File: config.mk
export PLATFORM = asap7
export DESIGN_NAME = font_rom_arbiter
export DESIGN_NICKNAME = d
export VERILOG_FILES = /design/src/rtl/font_pkg.sv /design/src/rtl/font_rom_arbiter.sv
export SDC_FILE = /design/constraint.sdc
export NUM_CORES = 1
export LEC_CHECK = 0
export BUFFER_PORTS_ARGS = -buffer_cell BUFx2_ASAP7_75t_R
export CAP_MARGIN = 20
export CORE_MARGIN = 1
export CORE_UTILIZATION = 55
export CORNER = WC
export DETAILED_ROUTE_END_ITERATION = 10
export PLACE_DENSITY = 0.8
export SLEW_MARGIN = 0
export SYNTH_ARGS = -nofsm -noshare
export SYNTH_HDL_FRONTEND = slang
export SYNTH_SLANG_ARGS = --single-unit
File: constraint.sdc
# times in ps, capacitances in fF
create_clock -name clk -period 630 [get_ports clk]
set_input_delay 31.5 -clock clk [delete_from_list [all_inputs] [get_ports clk]]
set_output_delay 31.5 -clock clk [all_outputs]
set_load 2 [all_outputs]
File: src/rtl/font_pkg.sv
// -----------------------------------------------------------------------------
// font_pkg
// Shared definitions for the glyph ROM arbiter:
//   - default glyph ROM address and data widths
//   - tag_e       : source of the ROM read issued in a cycle (none/video/CPU)
//   - cpu_state_e : CPU request FSM states
// -----------------------------------------------------------------------------
package font_pkg;

   localparam int FONT_ADDR_WIDTH = 11;
   localparam int FONT_DATA_WIDTH = 8;

   typedef enum logic [1:0] {
      TAG_NONE = 2'd0,
      TAG_VID  = 2'd1,
      TAG_CPU  = 2'd2
   } tag_e;

   typedef enum logic [1:0] {
      C_IDLE = 2'd0,
      C_WAIT = 2'd1,
      C_RESP = 2'd2
   } cpu_state_e;

endpackage

File: src/rtl/font_rom_arbiter.sv
// -----------------------------------------------------------------------------
// font_rom_arbiter
// Shares one registered-output glyph ROM between a video pipeline (absolute
// priority, never stalled) and a CPU port (granted only in video-idle cycles).
//
// Ports:
//   clk, reset_n           clock, asynchronous active-low reset
//   vid_req, vid_addr      video read request / address
//   vid_valid, vid_data    video read result, one cycle after vid_req
//   cpu_req, cpu_addr      CPU read request (held until cpu_gnt) / address
//   cpu_gnt                CPU request accepted this cycle
//   cpu_rvalid, cpu_rdata  CPU read result pulse / last CPU read data
//   cpu_busy               CPU request pending or in flight
//   wait_max               longest CPU wait seen, saturating
//   rom_addr, rom_data     glyph ROM address out / data in (1-cycle latency)
// -----------------------------------------------------------------------------
module font_rom_arbiter
   import font_pkg::*;
#(
   parameter int ADDR_WIDTH = FONT_ADDR_WIDTH,
   parameter int DATA_WIDTH = FONT_DATA_WIDTH,
   parameter int WAIT_WIDTH = 16
) (
   input  logic                  clk,
   input  logic                  reset_n,
   input  logic                  vid_req,
   input  logic [ADDR_WIDTH-1:0] vid_addr,
   output logic                  vid_valid,
   output logic [DATA_WIDTH-1:0] vid_data,
   input  logic                  cpu_req,
   input  logic [ADDR_WIDTH-1:0] cpu_addr,
   output logic                  cpu_gnt,
   output logic                  cpu_rvalid,
   output logic [DATA_WIDTH-1:0] cpu_rdata,
   output logic                  cpu_busy,
   output logic [WAIT_WIDTH-1:0] wait_max,
   output logic [ADDR_WIDTH-1:0] rom_addr,
   input  logic [DATA_WIDTH-1:0] rom_data
);

   localparam logic [WAIT_WIDTH-1:0] WAIT_ONES = {WAIT_WIDTH{1'b1}};
   localparam logic [WAIT_WIDTH-1:0] WAIT_ZERO = {WAIT_WIDTH{1'b0}};
   localparam logic [WAIT_WIDTH-1:0] WAIT_ONE  = {{(WAIT_WIDTH-1){1'b0}}, 1'b1};

   // Requests are masked while in reset so nothing is granted or issued then.
   logic vid_s;
   logic cpu_req_s;
   logic cpu_issue_s;
   logic cpu_blocked_s;

   cpu_state_e            state_q,     state_d;
   tag_e                  tag_q,       tag_d;
   logic [ADDR_WIDTH-1:0] addr_hold_q, addr_hold_d;
   logic [DATA_WIDTH-1:0] rdata_q,     rdata_d;
   logic [WAIT_WIDTH-1:0] wait_cnt_q,  wait_cnt_d;
   logic [WAIT_WIDTH-1:0] wait_max_q,  wait_max_d;

   assign vid_s     = vid_req & reset_n;
   assign cpu_req_s = cpu_req & reset_n;

   // CPU FSM next state, grant and "request refused this cycle" decode.
   always_comb begin
      state_d       = state_q;
      cpu_issue_s   = 1'b0;
      cpu_blocked_s = 1'b0;
      case (state_q)
         C_IDLE: begin
            if (cpu_req_s && vid_s) begin
               cpu_blocked_s = 1'b1;
               state_d       = C_WAIT;
            end else if (cpu_req_s) begin
               cpu_issue_s = 1'b1;
               state_d     = C_RESP;
            end else begin
               state_d = C_IDLE;
            end
         end
         C_WAIT: begin
            // A dropped request while waiting is abandoned without a grant.
            if (!cpu_req_s) begin
               state_d = C_IDLE;
            end else if (vid_s) begin
               cpu_blocked_s = 1'b1;
               state_d       = C_WAIT;
            end else begin
               cpu_issue_s = 1'b1;
               state_d     = C_RESP;
            end
         end
         C_RESP: begin
            // Never grant here: back-to-back CPU reads are at least 2 cycles apart.
            state_d = C_IDLE;
         end
         default: begin
            state_d = C_IDLE;
         end
      endcase
   end

   // ROM address mux, issue tag and held address.
   always_comb begin
      rom_addr = addr_hold_q;
      tag_d    = TAG_NONE;
      if (vid_s) begin
         rom_addr = vid_addr;
         tag_d    = TAG_VID;
      end else if (cpu_issue_s) begin
         rom_addr = cpu_addr;
         tag_d    = TAG_CPU;
      end else begin
         rom_addr = addr_hold_q;
         tag_d    = TAG_NONE;
      end
      addr_hold_d = rom_addr;
   end

   // Wait counter counts every cycle a CPU request is refused (including the
   // first refusal in C_IDLE); it is folded into wait_max at grant.
   always_comb begin
      wait_cnt_d = wait_cnt_q;
      wait_max_d = wait_max_q;
      if (cpu_issue_s) begin
         wait_cnt_d = WAIT_ZERO;
         if (wait_cnt_q > wait_max_q) begin
            wait_max_d = wait_cnt_q;
         end else begin
            wait_max_d = wait_max_q;
         end
      end else if (cpu_blocked_s) begin
         if (wait_cnt_q == WAIT_ONES) begin
            wait_cnt_d = wait_cnt_q;
         end else begin
            wait_cnt_d = wait_cnt_q + WAIT_ONE;
         end
      end else begin
         wait_cnt_d = WAIT_ZERO;
      end
   end

   // CPU read data: bypass ROM data in the response cycle, hold otherwise.
   always_comb begin
      if (tag_q == TAG_CPU) begin
         rdata_d = rom_data;
      end else begin
         rdata_d = rdata_q;
      end
   end

   // State registers.
   always_ff @(posedge clk or negedge reset_n) begin
      if (!reset_n) begin
         state_q     <= C_IDLE;
         tag_q       <= TAG_NONE;
         addr_hold_q <= {ADDR_WIDTH{1'b0}};
         rdata_q     <= {DATA_WIDTH{1'b0}};
         wait_cnt_q  <= WAIT_ZERO;
         wait_max_q  <= WAIT_ZERO;
      end else begin
         state_q     <= state_d;
         tag_q       <= tag_d;
         addr_hold_q <= addr_hold_d;
         rdata_q     <= rdata_d;
         wait_cnt_q  <= wait_cnt_d;
         wait_max_q  <= wait_max_d;
      end
   end

   assign vid_valid  = (tag_q == TAG_VID);
   assign vid_data   = (tag_q == TAG_VID) ? rom_data : {DATA_WIDTH{1'b0}};
   assign cpu_gnt    = cpu_issue_s;
   assign cpu_rvalid = (state_q == C_RESP);
   assign cpu_rdata  = rdata_d;
   assign cpu_busy   = (state_q != C_IDLE) | cpu_req_s;
   assign wait_max   = wait_max_q;

endmodule

# After elaboration in Yosys (flattened, before gate mapping)
# Index checks and enable logic that the tools add are counted.
# totals
register_bits,55
latchBits,0
mem_bits_rw,0
mem_bits_ro,0
input_bits,34
word_cells,44
mem_count,0
# classes
add_sub_neg,1
multipliers,0
div_mod_pow,0
magnitude_cmp,1
eq_ne,6
shifts,0
muxes,23
bitwise,3
reduce_logical,4
# op_table
op,n
two-way mux 16 bit,3
two-way mux 11 bit,2
"adder 16 x 1 -> 16 bit, second input constant",1
"equality test 16 bit, second input constant",1
greater-than comparator 16 bit,1
two-way mux 8 bit,2
two-way mux 2 bit,6
two-way mux 1 bit,7
"equality test 2 x 1 -> 1 bit, second input constant",2
"equality test 2 bit, second input constant",2
case mux 1 bit (2 select lines),2
case mux 2 bit (2 select lines),1
"inequality test 3 bit, second input constant",1
AND 1 bit,2
zero test 2 bit,1
AND reduction 2 bit,1
nonzero test 2 bit,1
logical AND 1 bit,1
OR 1 bit,1

# Depth between registers and ports, before layout
# Gate-level depths: netlist of the first run.
# depth
ltp_word,6
depth_mapped,11
ltp_nobuf,7

# Least setup slack after synthesis of the first run
# OpenSTA, ideal clock, no wires.
# synth_path
path_kind,reg-to-reg
start,register wait_cnt_q[13]
end,register wait_max_q[14] (netlist: wait_max[14])
setup_ps,32.4
t_arrival_ps,504.5
required_time_ps,597.6
path_slack_ps,93.1
path_stages_with_launch,11
synth_period_minus_slack_ps,536.9
cell_sequence,DFFASRHQNx1 > XNOR2x1 > AND4x2 > AND2x2 > OA211x2 > AO21x1 > BUFx6f > OAI21x1 > BUFx4f > OA211x2 > BUFx6f
# synth_between
elab_chain_len,2
# synth_rtl
item,line,rtl
from (decl),font_rom_arbiter.sv:55,"logic [WAIT_WIDTH-1:0] wait_cnt_q, wait_cnt_d;"
from (signal assigned),font_rom_arbiter.sv:163,wait_cnt_q <= wait_cnt_d;
greater-than comparator 16 bit,font_rom_arbiter.sv:124,if (wait_cnt_q > wait_max_q) begin
AND reduction 2 bit (no source line),n/a,
to (signal assigned),font_rom_arbiter.sv:164,wait_max_q <= wait_max_d;
to (decl),font_rom_arbiter.sv:56,"logic [WAIT_WIDTH-1:0] wait_max_q, wait_max_d;"
# Every way passes these cells.
# A chain may end at the register's enable or synchronous reset.

# Worst setup path after layout of the first run
# layout_path
start,register state_q[1]
end,output rom_addr[4]
# layout_between
elab_chain_len,4
# layout_rtl
item,line,rtl
from (decl),font_rom_arbiter.sv:51,"cpu_state_e state_q, state_d;"
from (signal assigned),font_rom_arbiter.sv:159,state_q <= state_d;
equality test 2 x 1 -> 1 bit or zero test 2 bit (tied branches),font_rom_arbiter.sv:66,case (state_q)
case mux 1 bit (2 select lines) (*),font_rom_arbiter.sv:66,
two-way mux 11 bit (*),font_rom_arbiter.sv:107,end else if (cpu_issue_s) begin
two-way mux 11 bit (*),font_rom_arbiter.sv:104,if (vid_s) begin
to (decl),font_rom_arbiter.sv:37,"output logic [ADDR_WIDTH-1:0] rom_addr,"
# Every way passes the cells marked *; elsewhere a longest branch is shown, timed or not.

==> flow_summary_export.csv, run 1 <==
group,metric,value,unit
die,start_util,0.560,
global_routing,grt_max_degree,50,
power_and_ir_drop,clkPwrFrac,0.264,
cts,cts_buffers,5,
die,die_w,11.3,um
worst_setup_path,required,599,ps
power_and_ir_drop,power_density,2320,nW/um2
power_and_ir_drop,vdd_drop_max,0.898,mV
final_layout,layout_commonest_cell,"BUFx2",
power_and_ir_drop,switching_share,0.323,
min_path,min_delay_path_depth,2,
route,viasPerCell,6.47,
cts,ctsRootBufferMaster,"BUFx2",
min_path,whs_endpoint,"state_q[0]",
timing,setup_ws,52.2,ps
final_layout,fin_cells,553,
route,ant_nets,0,
route,wl,990,um
timing,slew_violations,0,
final_layout,nets,518,
placement,dp_slack,76.5,ps
worst_setup_path,crit_path_max_fanout,14,
job,max_cap_viol_count,0,
worst_setup_path,crit_arrival,546,ps
worst_setup_path,worstSetupPathType,"reg2out",
logic_synthesis,avgSynthCellArea,0.146,um2
cts,htreeDepth,2,
timing,fin_skew,11.0,ps
timing,hold_viol,0,
worst_setup_path,ff2ff_setup_slack,57,ps
final_layout,n_fill_cell,428,
die,num_rows,34,
logic_synthesis,ys_seq_area_frac,0.431,
min_path,hold_start,"cpu_req",
power_and_ir_drop,switchingPower,44.3,uW
logic_synthesis,synth_cell_types,42,
timing,worstMarginPinSlew,209,ps
timing,hold_slack,9.37,ps
route,drt-initial-drc-count,122,
power_and_ir_drop,intPower,92.3,uW
power_and_ir_drop,power_leakage,670,nW
route,wl_per_cell,1.79,um
worst_setup_path,reg2reg_depth,7,
cts,cts_max_path_buffers,2,
timing,rsz0062_at_grt,"false",
global_routing,track_usage,0.0972,
worst_setup_path,r2r-start,"wait_cnt_q[1]",
timing,fin_crit_sh,0.917,
logic_synthesis,synth_area,47.4,um2
logic_synthesis,synth_cells,324,
power_and_ir_drop,combinationalPowerShare,0.261,
placement,io_buffers,80,
route,dr.pass1.iters,2,
final_layout,antenna_cells,0,
global_routing,grt_pass1_vias,3250,
timing,final.min_clock_period,578,ps
min_path,hold_class,"in2reg",
cts,cts_resized,0,
placement,place_congestion,0.527,
logic_synthesis,yosys.area.top_type_share,0.431,
placement,placedCellCount,503,
die,fp.dieH,11.3,um
logic_synthesis,yosys_warnings,1,
logic_synthesis,synth_ff_type,"DFFASRHQNx1",
worst_setup_path,r2r-end,"wait_cnt_q[7]",
logic_synthesis,synthTopCellsByArea,"DFFASRHQNx1 43%, AND2x2 5.2%, AOI221x1 4.3%, INVx1 3.6%, AO21x1 3.0%",
cts,clk_latency,89,ps
logic_synthesis,post-synth-top-area-cell,"DFFASRHQNx1",
timing,finalSetupViolations,0,
worst_setup_path,cp-end-kind,"primary output",
cts,numClockSinks,54,
final_layout,area_delta_synth_final,24.5,%
cts,clk_pin_slew,74,ps
status,status,"completed",
global_routing,grt_pass1_wl,1.60,mm
logic_synthesis,async_reset_ff_frac,1.00,
timing,slew_headroom,0.347,
die,die_area,127,um2
die,pin_count,81,
route,route.vias.total,3579,
final_layout,final_cell_mix,"131 x BUFx2, 54 x DFFASRHQNx1, 54 x TIEHIx1, 39 x INVx1, 28 x AND2x2",
route,drt_drc_violations_left,0,
worst_setup_path,cp-start-kind,"register",
cts,cts_tree,"built",
final_layout,layout-drive-gt1-share,0.472,
logic_synthesis,ys_seq_elements,54,
global_routing,gr-total-overflow,0,
placement,place_hpwl,700,um
timing,fmax,1730,MHz
power_and_ir_drop,p_seq_frac,0.475,
die,core-area,84.8,um2
timing,tns,0,ps
-- what timing repair did --
item                      in CTS  in global routing
hold endpoints to repair      37                  0
setup buffers                  0                  0
hold buffers                  42                  0
-- stage by stage --
stage	power (mW)	util	cell area [um2]
after detailed placement	0.0992	0.653	55.3
after CTS	0.138	0.697	59.1
after global placement	0.0989	0.653	55.3
after floorplan	0.0870	-	49.8
after global routing	0.142	0.697	59.1
final	0.137	0.697	59.1
-- state kept, by name (all words and copies together) (netlist names) --
name	flops
rdata_q	8
wait_cnt_q	16
tag_q	1
state_q	2
addr_hold_q	11
wait_max	16
-- cell families after synthesis --
family                     share of synthesized area
other                                       0.000922
xor gates and xnor gates                      0.0664
AOI/OAI and AO/OA                              0.208
DFF                                            0.431
buffers and inverters                         0.0993
adders and majority gates                    0.00277
and+or+nand+nor                                0.191
-- worst max-delay path, cell delays in order (launching register included) --
cell and delay, ps:
DFFASRHQNx1 160, AND4x1 79, BUFx2 60, NOR2x1 68
AO21x1 53, BUFx2 37
-- final cells by class --
cell class	count	area, um2	area share
Tie cell	54	2.36	0.0400
Clock buffer	6	0.539	0.00913
Inverter	44	2.00	0.0338
Multi-Input combinational cell	197	22.2	0.376
Clock inverter	2	0.146	0.00247
Sequential cell	54	20.5	0.346
Timing Repair Buffer	128	9.36	0.158
Tap cell	68	1.98	0.0336
-- power groups by stage --
stage               sequential [mW]  combinational [mW]  clock, mW
finish                       0.0652              0.0359     0.0363
global route                 0.0655              0.0378     0.0390
global placement             0.0670              0.0319          0
floorplan                    0.0667              0.0203          0
CTS                          0.0652              0.0358     0.0370
detailed placement           0.0671              0.0321          0
-- cell usage after synthesis (6+ instances only) --
cell type / n
OR3x1: 6
AND3x1: 14
DFFASRHQNx1: 54
XOR2x2: 7
XNOR2x1: 6
OA21x2: 12
BUFx2: 18
AO21x1: 16
OR4x2: 6
AND2x2: 28
NAND2x1: 16
INVx1: 39
AO32x1: 11
OA211x2: 11
AOI221x1: 10
OR2x2: 11
-- per-layer routing --
metal / track usage / routed length [um]
M2: 0.232 / 355
M3: 0.193 / 475
M4: 0.0281 / 133
M5: 0.0235 / 24
M6: 0 / 0
M7: 0 / 0
-- worst max-delay path by stage --
stage,from,endpoint,slack (ps),cells past startpoint
6_report,state_q[1],rom_addr[4],52,5
5_1_grt,state_q[1],rom_addr[4],29,5
4_1_cts,state_q[1],rom_addr[4],52,5
3_5_place_dp,wait_cnt_q[1],wait_cnt_q[7],76,7
3_3_place_gp,wait_cnt_q[5],wait_cnt_q[7],75,7
2_1_floorplan,wait_cnt_q[13],wait_max[14],93,10
No activity file was read; power rests on OpenSTA's default activity.
==> inputs of run 2 (changes only) <==
==> constraint.sdc (replaced) <==
# times in ps, capacitances in fF
create_clock -name clk -period 630 [get_ports clk]
set_input_delay 126 -clock clk [delete_from_list [all_inputs] [get_ports clk]]
set_output_delay 126 -clock clk [all_outputs]
set_load 2 [all_outputs]
==> run 2 against run 1 <==
Compared with the run above:
- die area unchanged
- total power rose by 1.3%
- sequential power about the same
- register-to-register slack barely moved
- first-iteration DRC count shrank 15%
- highest routed layer unchanged
- critical path type unchanged
- worst setup slack worse by 29 ps
- non-clock buffer count shrank 37
- fmax shrank 4.8%
- flip-flop and latch count unchanged
- global-route usage fell by 0.44 points
- clock skew shrank 0.63 ps
==> flow_summary_export.csv, run 2 (synthesis results as in run 1) <==
group,metric,value,unit
status,status,"completed",
timing,fmax,1650,MHz
global_routing,grt_max_degree,34,
route,m2Wirelength,353,um
worst_setup_path,worstSetupPathType,"reg2out",
global_routing,top_usage_layer,"M2",
route,wl_m4,126,um
min_path,hold_class,"in2async",
die,die_w,11.3,um
final_layout,utilization,0.667,
cts,htreeDepth,2,
global_routing,grtUsagem2,0.220,
timing,slew_headroom,0.309,
cts,cts_tree,"built",
timing,hold_viol,0,
power_and_ir_drop,switching_share,0.315,
timing,rsz0062_at_grt,"false",
final_layout,nets,481,
timing,tns,0,ps
die,num_rows,34,
die,die_area,127,um2
timing,hold_slack,20.7,ps
cts,cts_setup_buffers,0,
route,drt-initial-drc-count,104,
power_and_ir_drop,power_density,2460,nW/um2
timing,slew_violations,0,
route,route.vias.total,3462,
timing,fin_crit_sh,0.963,
global_routing,grt_pass1_wl,1.54,mm
route,wl,958,um
timing,final.min_clock_period,607,ps
placement,io_buffers,80,
worst_setup_path,crit_arrival,481,ps
worst_setup_path,crit_path_max_fanout,15,
timing,worstMarginPinSlew,221,ps
power_and_ir_drop,vdd_drop_max,0.882,mV
route,drt_drc_violations_left,0,
power_and_ir_drop,finalPower,139,uW
final_layout,final_cell_mix,"95 x BUFx2, 54 x DFFASRHQNx1, 54 x TIEHIx1, 39 x INVx1, 28 x AND2x2",
cts,cts_max_path_buffers,2,
worst_setup_path,r2r-start,"wait_cnt_q[11]",
global_routing,grt.m4_usage,0.0300,
placement,placedCellCount,508,
job,max_cap_viol_count,0,
timing,finalSetupViolations,0,
cts,numClockSinks,54,
cts,clk_latency,89,ps
power_and_ir_drop,power_leakage,636,nW
worst_setup_path,startpoint,"state_q[1]",
placement,place_hpwl,743,um
global_routing,grt_pass1_vias,3179,
final_layout,area_delta_synth_final,19.2,%
power_and_ir_drop,p_seq_frac,0.468,
cts,cts_hold_buf,0,
final_layout,fin_cells,516,
cts,clk_pin_slew,73,ps
die,core-area,84.8,um2
route,ant_nets,0,
worst_setup_path,reg2reg_depth,7,
worst_setup_path,cp-endpoint,"rom_addr[4]",
final_layout,layout_commonest_cell,"BUFx2",
global_routing,grt.m3_usage,0.185,
worst_setup_path,cp-start-kind,"register",
route,viasPerCell,6.71,
power_and_ir_drop,switchingPower,43.9,uW
final_layout,antenna_cells,0,
final_layout,layout-drive-gt1-share,0.431,
placement,place_congestion,0.530,
power_and_ir_drop,combinationalPowerShare,0.234,
worst_setup_path,r2r-end,"wait_max[6]",
route,wl_per_cell,1.86,um
global_routing,track_usage,0.0928,
power_and_ir_drop,intPower,94.6,uW
placement,dp_slack,16.1,ps
worst_setup_path,required,504,ps
die,fp.dieH,11.3,um
global_routing,gr-total-overflow,0,
power_and_ir_drop,clkPwrFrac,0.298,
timing,setup_ws,23.0,ps
worst_setup_path,ff2ff_setup_slack,56,ps
route,dr_wl_m3,454,um
die,start_util,0.560,
worst_setup_path,cp-end-kind,"primary output",
cts,cts_buffers,5,
final_layout,stdcell_area,56.6,um2
route,dr.pass1.iters,4,
timing,fin_skew,10.4,ps
cts,ctsRootBufferMaster,"BUFx2",
placement,placed_area,55.7,um2
die,pin_count,81,
==> run 2: worst min-delay path by stage <==
stage                                 to  slack, ps  cells past startpoint        start
after detailed placement      rdata_q[5]         98                      2   rdata_q[5]
after CTS                 addr_hold_q[1]         20                      1      reset_n
final                     addr_hold_q[1]         21                      1      reset_n
after global placement        rdata_q[1]         97                      2   rdata_q[1]
after floorplan              wait_max[0]         97                      1  wait_max[0]
after global routing      addr_hold_q[1]         16                      1      reset_n
==> run 2: worst max-delay path, cell delays in order (launching register included) <==
cell         delay [ps]
DFFASRHQNx1         110
AND4x1              118
NOR2x2               75
AO21x1               52
BUFx2                38
==> run 2: final cells by class <==
cell class | instances | area [um2]
timing repair buffer | 91 | 6.65
tie | 54 | 2.36
inverter | 44 | 2.00
sequential | 54 | 20.5
tap | 68 | 1.98
clock inverter | 1 | 0.0875
fill | 449 | 28.2
multi-input combinational | 197 | 22.3
clock buffer | 7 | 0.744
==> run 2: timing repair <==
item,CTS,global route
gates resized for setup,0,1
setup endpoints to repair,0,11
hold endpoints to repair,0,0
==> run 2: power by group through the flow <==
stage / Combinational, mW / Sequential (mW) / Clock [mW]
CTS: 0.0326 / 0.0651 / 0.0420
global placement: 0.0322 / 0.0669 / 0
finish: 0.0326 / 0.0651 / 0.0414
detailed placement: 0.0325 / 0.0670 / 0
floorplan: 0.0203 / 0.0667 / 0
global route: 0.0346 / 0.0654 / 0.0437
==> run 2: layer usage <==
metal  up-vias  share of wire
M3         228           0.47
M1        1286              -
M2        1923           0.37
M7           -              0
M4          25           0.13
M5           0          0.024
M6           0              0
==> inputs of run 3 (changes only) <==
--- a/config.mk
+++ b/config.mk
@@ -5,13 +5,14 @@
 export SDC_FILE = /design/constraint.sdc
 export NUM_CORES = 1
 export LEC_CHECK = 0
+export ABC_AREA = 1
 export BUFFER_PORTS_ARGS = -buffer_cell BUFx2_ASAP7_75t_R
 export CAP_MARGIN = 20
 export CORE_MARGIN = 1
 export CORE_UTILIZATION = 55
 export CORNER = WC
 export DETAILED_ROUTE_END_ITERATION = 10
-export PLACE_DENSITY = 0.8
+export PLACE_DENSITY = 0.79
 export SLEW_MARGIN = 0
 export SYNTH_ARGS = -nofsm -noshare
 export SYNTH_HDL_FRONTEND = slang
==> run 3 against run 2 <==
Compared with the run above:
- critical path depth is 2 higher
- critical endpoint is now rom_addr[8]
- synthesized area increased by 24%
- flip-flop and latch count did not move
- non-clock buffer count is 1 higher
- global-route usage shrank 0.53 points
- largest cell class unchanged
==> flow_summary_export.csv, run 3 <==
group,metric,value,unit
timing,tns,0,ps
cts,cts_setup_buffers,0,
die,die_area,152,um2
power_and_ir_drop,intPower,89.2,uW
power_and_ir_drop,switching_share,0.364,
route,dr_wl_m3,552,um
route,route.vias.total,3901,
power_and_ir_drop,clkPwrFrac,0.271,
worst_setup_path,crit_path_max_fanout,7,
timing,fin_skew,11.1,ps
timing,hold_slack,53.8,ps
route,wl_m4,102,um
global_routing,track_usage,0.0874,
placement,place_hpwl,848,um
placement,io_buffers,80,
worst_setup_path,required,504,ps
timing,rsz0062_at_grt,"false",
placement,place_congestion,0.537,
route,drt_drc_violations_left,0,
final_layout,stdcell_area,68.5,um2
final_layout,layout-drive-gt1-share,0.357,
global_routing,gr-total-overflow,0,
final_layout,n_fill_cell,542,
logic_synthesis,ys_seq_area_frac,0.349,
power_and_ir_drop,p_seq_frac,0.439,
timing,slew_headroom,0.270,
worst_setup_path,worstSetupPathType,"reg2out",
cts,ctsRootBufferMaster,"BUFx2",
logic_synthesis,synth_cell_types,31,
cts,cts_hold_buf,0,
die,start_util,0.572,
cts,numClockSinks,54,
worst_setup_path,cp-start-kind,"register",
timing,slew_violations,0,
cts,cts_buffers,5,
worst_setup_path,crit_arrival,481,ps
global_routing,grt_pass1_vias,3771,
cts,htreeDepth,2,
power_and_ir_drop,power_leakage,778,nW
power_and_ir_drop,switchingPower,51.4,uW
logic_synthesis,synth_ff_type,"DFFASRHQNx1",
die,num_rows,37,
route,viasPerCell,6.44,
route,wl_per_cell,1.73,um
timing,setup_ws,23.3,ps
logic_synthesis,ys_top_cells_by_count,"54 x DFFASRHQNx1, 46 x NOR2x1, 37 x NAND2x1, 35 x OAI21x1, 33 x INVx1",
cts,cts_tree,"built",
final_layout,fin_cells,606,
timing,hold_viol,0,
die,pin_count,81,
logic_synthesis,async_reset_ff_frac,1.00,
final_layout,nets,565,
logic_synthesis,yosys.area.top_type_share,0.349,
global_routing,grt_max_degree,45,
power_and_ir_drop,power_density,2060,nW/um2
worst_setup_path,cp-end-kind,"primary output",
min_path,hold_class,"in2reg",
status,status,"completed",
logic_synthesis,synthTopCellsByArea,"DFFASRHQNx1 35%, OAI21x1 7.0%, NOR2x1 6.9%, AOI21x1 6.2%, NAND3x2 6.0%",
cts,clk_latency,91,ps
route,wl,1.05,mm
logic_synthesis,synth.most_common_cell,"DFFASRHQNx1",
logic_synthesis,post-synth-top-area-cell,"DFFASRHQNx1",
placement,placed_area,67.5,um2
timing,finalSetupViolations,0,
logic_synthesis,synth_cells,400,
final_layout,layout_commonest_cell,"BUFx2",
global_routing,grt_pass1_wl,1.72,mm
timing,final.min_clock_period,607,ps
cts,cts_resized,0,
die,die_w,12.3,um
die,core-area,102,um2
job,max_cap_viol_count,0,
power_and_ir_drop,combinationalPowerShare,0.290,
logic_synthesis,avgSynthCellArea,0.147,um2
power_and_ir_drop,finalPower,141,uW
cts,cts_max_path_buffers,2,
final_layout,antenna_cells,0,
logic_synthesis,synth_area,58.6,um2
placement,placedCellCount,598,
cts,clk_pin_slew,78,ps
die,fp.dieH,12.3,um
route,dr.pass1.iters,3,
timing,worstMarginPinSlew,234,ps
power_and_ir_drop,vdd_drop_max,1.58,mV
final_layout,utilization,0.668,
logic_synthesis,yosys_warnings,1,
timing,fin_crit_sh,0.963,
route,ant_nets,0,
timing,fmax,1650,MHz
route,m2Wirelength,339,um
final_layout,area_delta_synth_final,16.8,%
final_layout,final_cell_mix,"90 x BUFx2, 54 x DFFASRHQNx1, 54 x TIEHIx1, 46 x NOR2x1, 37 x NAND2x1",
logic_synthesis,ys_seq_elements,54,
placement,dp_slack,47.7,ps
route,drt-initial-drc-count,68,
route,top_layer,"M5",
==> run 3: cell count changes after synthesis, sizes merged, moves of 9 or more <==
cell / change
OR2: -11
NOR2: +49
AOI221: -10
NAND3: +20
AOI21: +29
INV: +9
OA211: -11
AND2: -25
OAI21: +30
OR4: -11
NAND2: +40
==> run 3: cell families (layout without fill, tap and decap cells) <==
family	count (synthesis)	after routing	share of synthesized area
AND/OR/NAND/NOR	147	147	0.298
AO/OA/AOI/OAI	96	96	0.184
buffers and inverters	74	153	0.0898
flip-flops	54	54	0.349
XOR/XNOR	28	28	0.0786
other	1	54	0.000746
==> run 3: area by class of cell <==
class / count / area [um2] / area share
tap: 74 / 2.16 / 0.0315
tie: 54 / 2.36 / 0.0345
multi-input combinational: 271 / 32.8 / 0.480
clock buffer: 6 / 0.539 / 0.00788
sequential: 54 / 20.5 / 0.299
timing repair buffer: 92 / 6.90 / 0.101
inverter: 53 / 2.78 / 0.0407
clock inverter: 2 / 0.394 / 0.00575
==> run 3: critical path, cell delays in order (launching register included) <==
cell	delay [ps]
DFFASRHQNx1	103
INVx1	35
OR3x1	71
BUFx2	52
AO32x1	51
AO21x1	41
BUFx2	37
==> run 3: power by group through the flow <==
stage | combinational [mW] | clock (mW) | sequential, mW
final | 0.0409 | 0.0384 | 0.0620
after floorplan | 0.0281 | 0 | 0.0634
after detailed placement | 0.0411 | 0 | 0.0638
after global routing | 0.0432 | 0.0417 | 0.0624
after CTS | 0.0412 | 0.0394 | 0.0621
after global placement | 0.0408 | 0 | 0.0636
==> run 3: metal layers <==
metal / up-vias / global-route usage
M6: 0 / 0
M5: 0 / 0.0249
M1: 1467 / -
M2: 2126 / 0.190
M4: 66 / 0.0217
M7: - / 0
M3: 242 / 0.190
==> run 3: path summary, 6_finish.rpt <==
check                           cells past startpoint           start              end  slack [ps]
worst max-delay path                                6      state_q[1]      rom_addr[8]          23
worst min-delay path                                2    cpu_addr[10]  addr_hold_q[10]          54
worst max register to register                     10  wait_cnt_q[13]      wait_max[8]          54
worst min register to register                      2      rdata_q[3]       rdata_q[3]          96
max in group asynchronous                           2         reset_n   addr_hold_q[4]         489
min in group asynchronous                           2         reset_n   addr_hold_q[0]          70
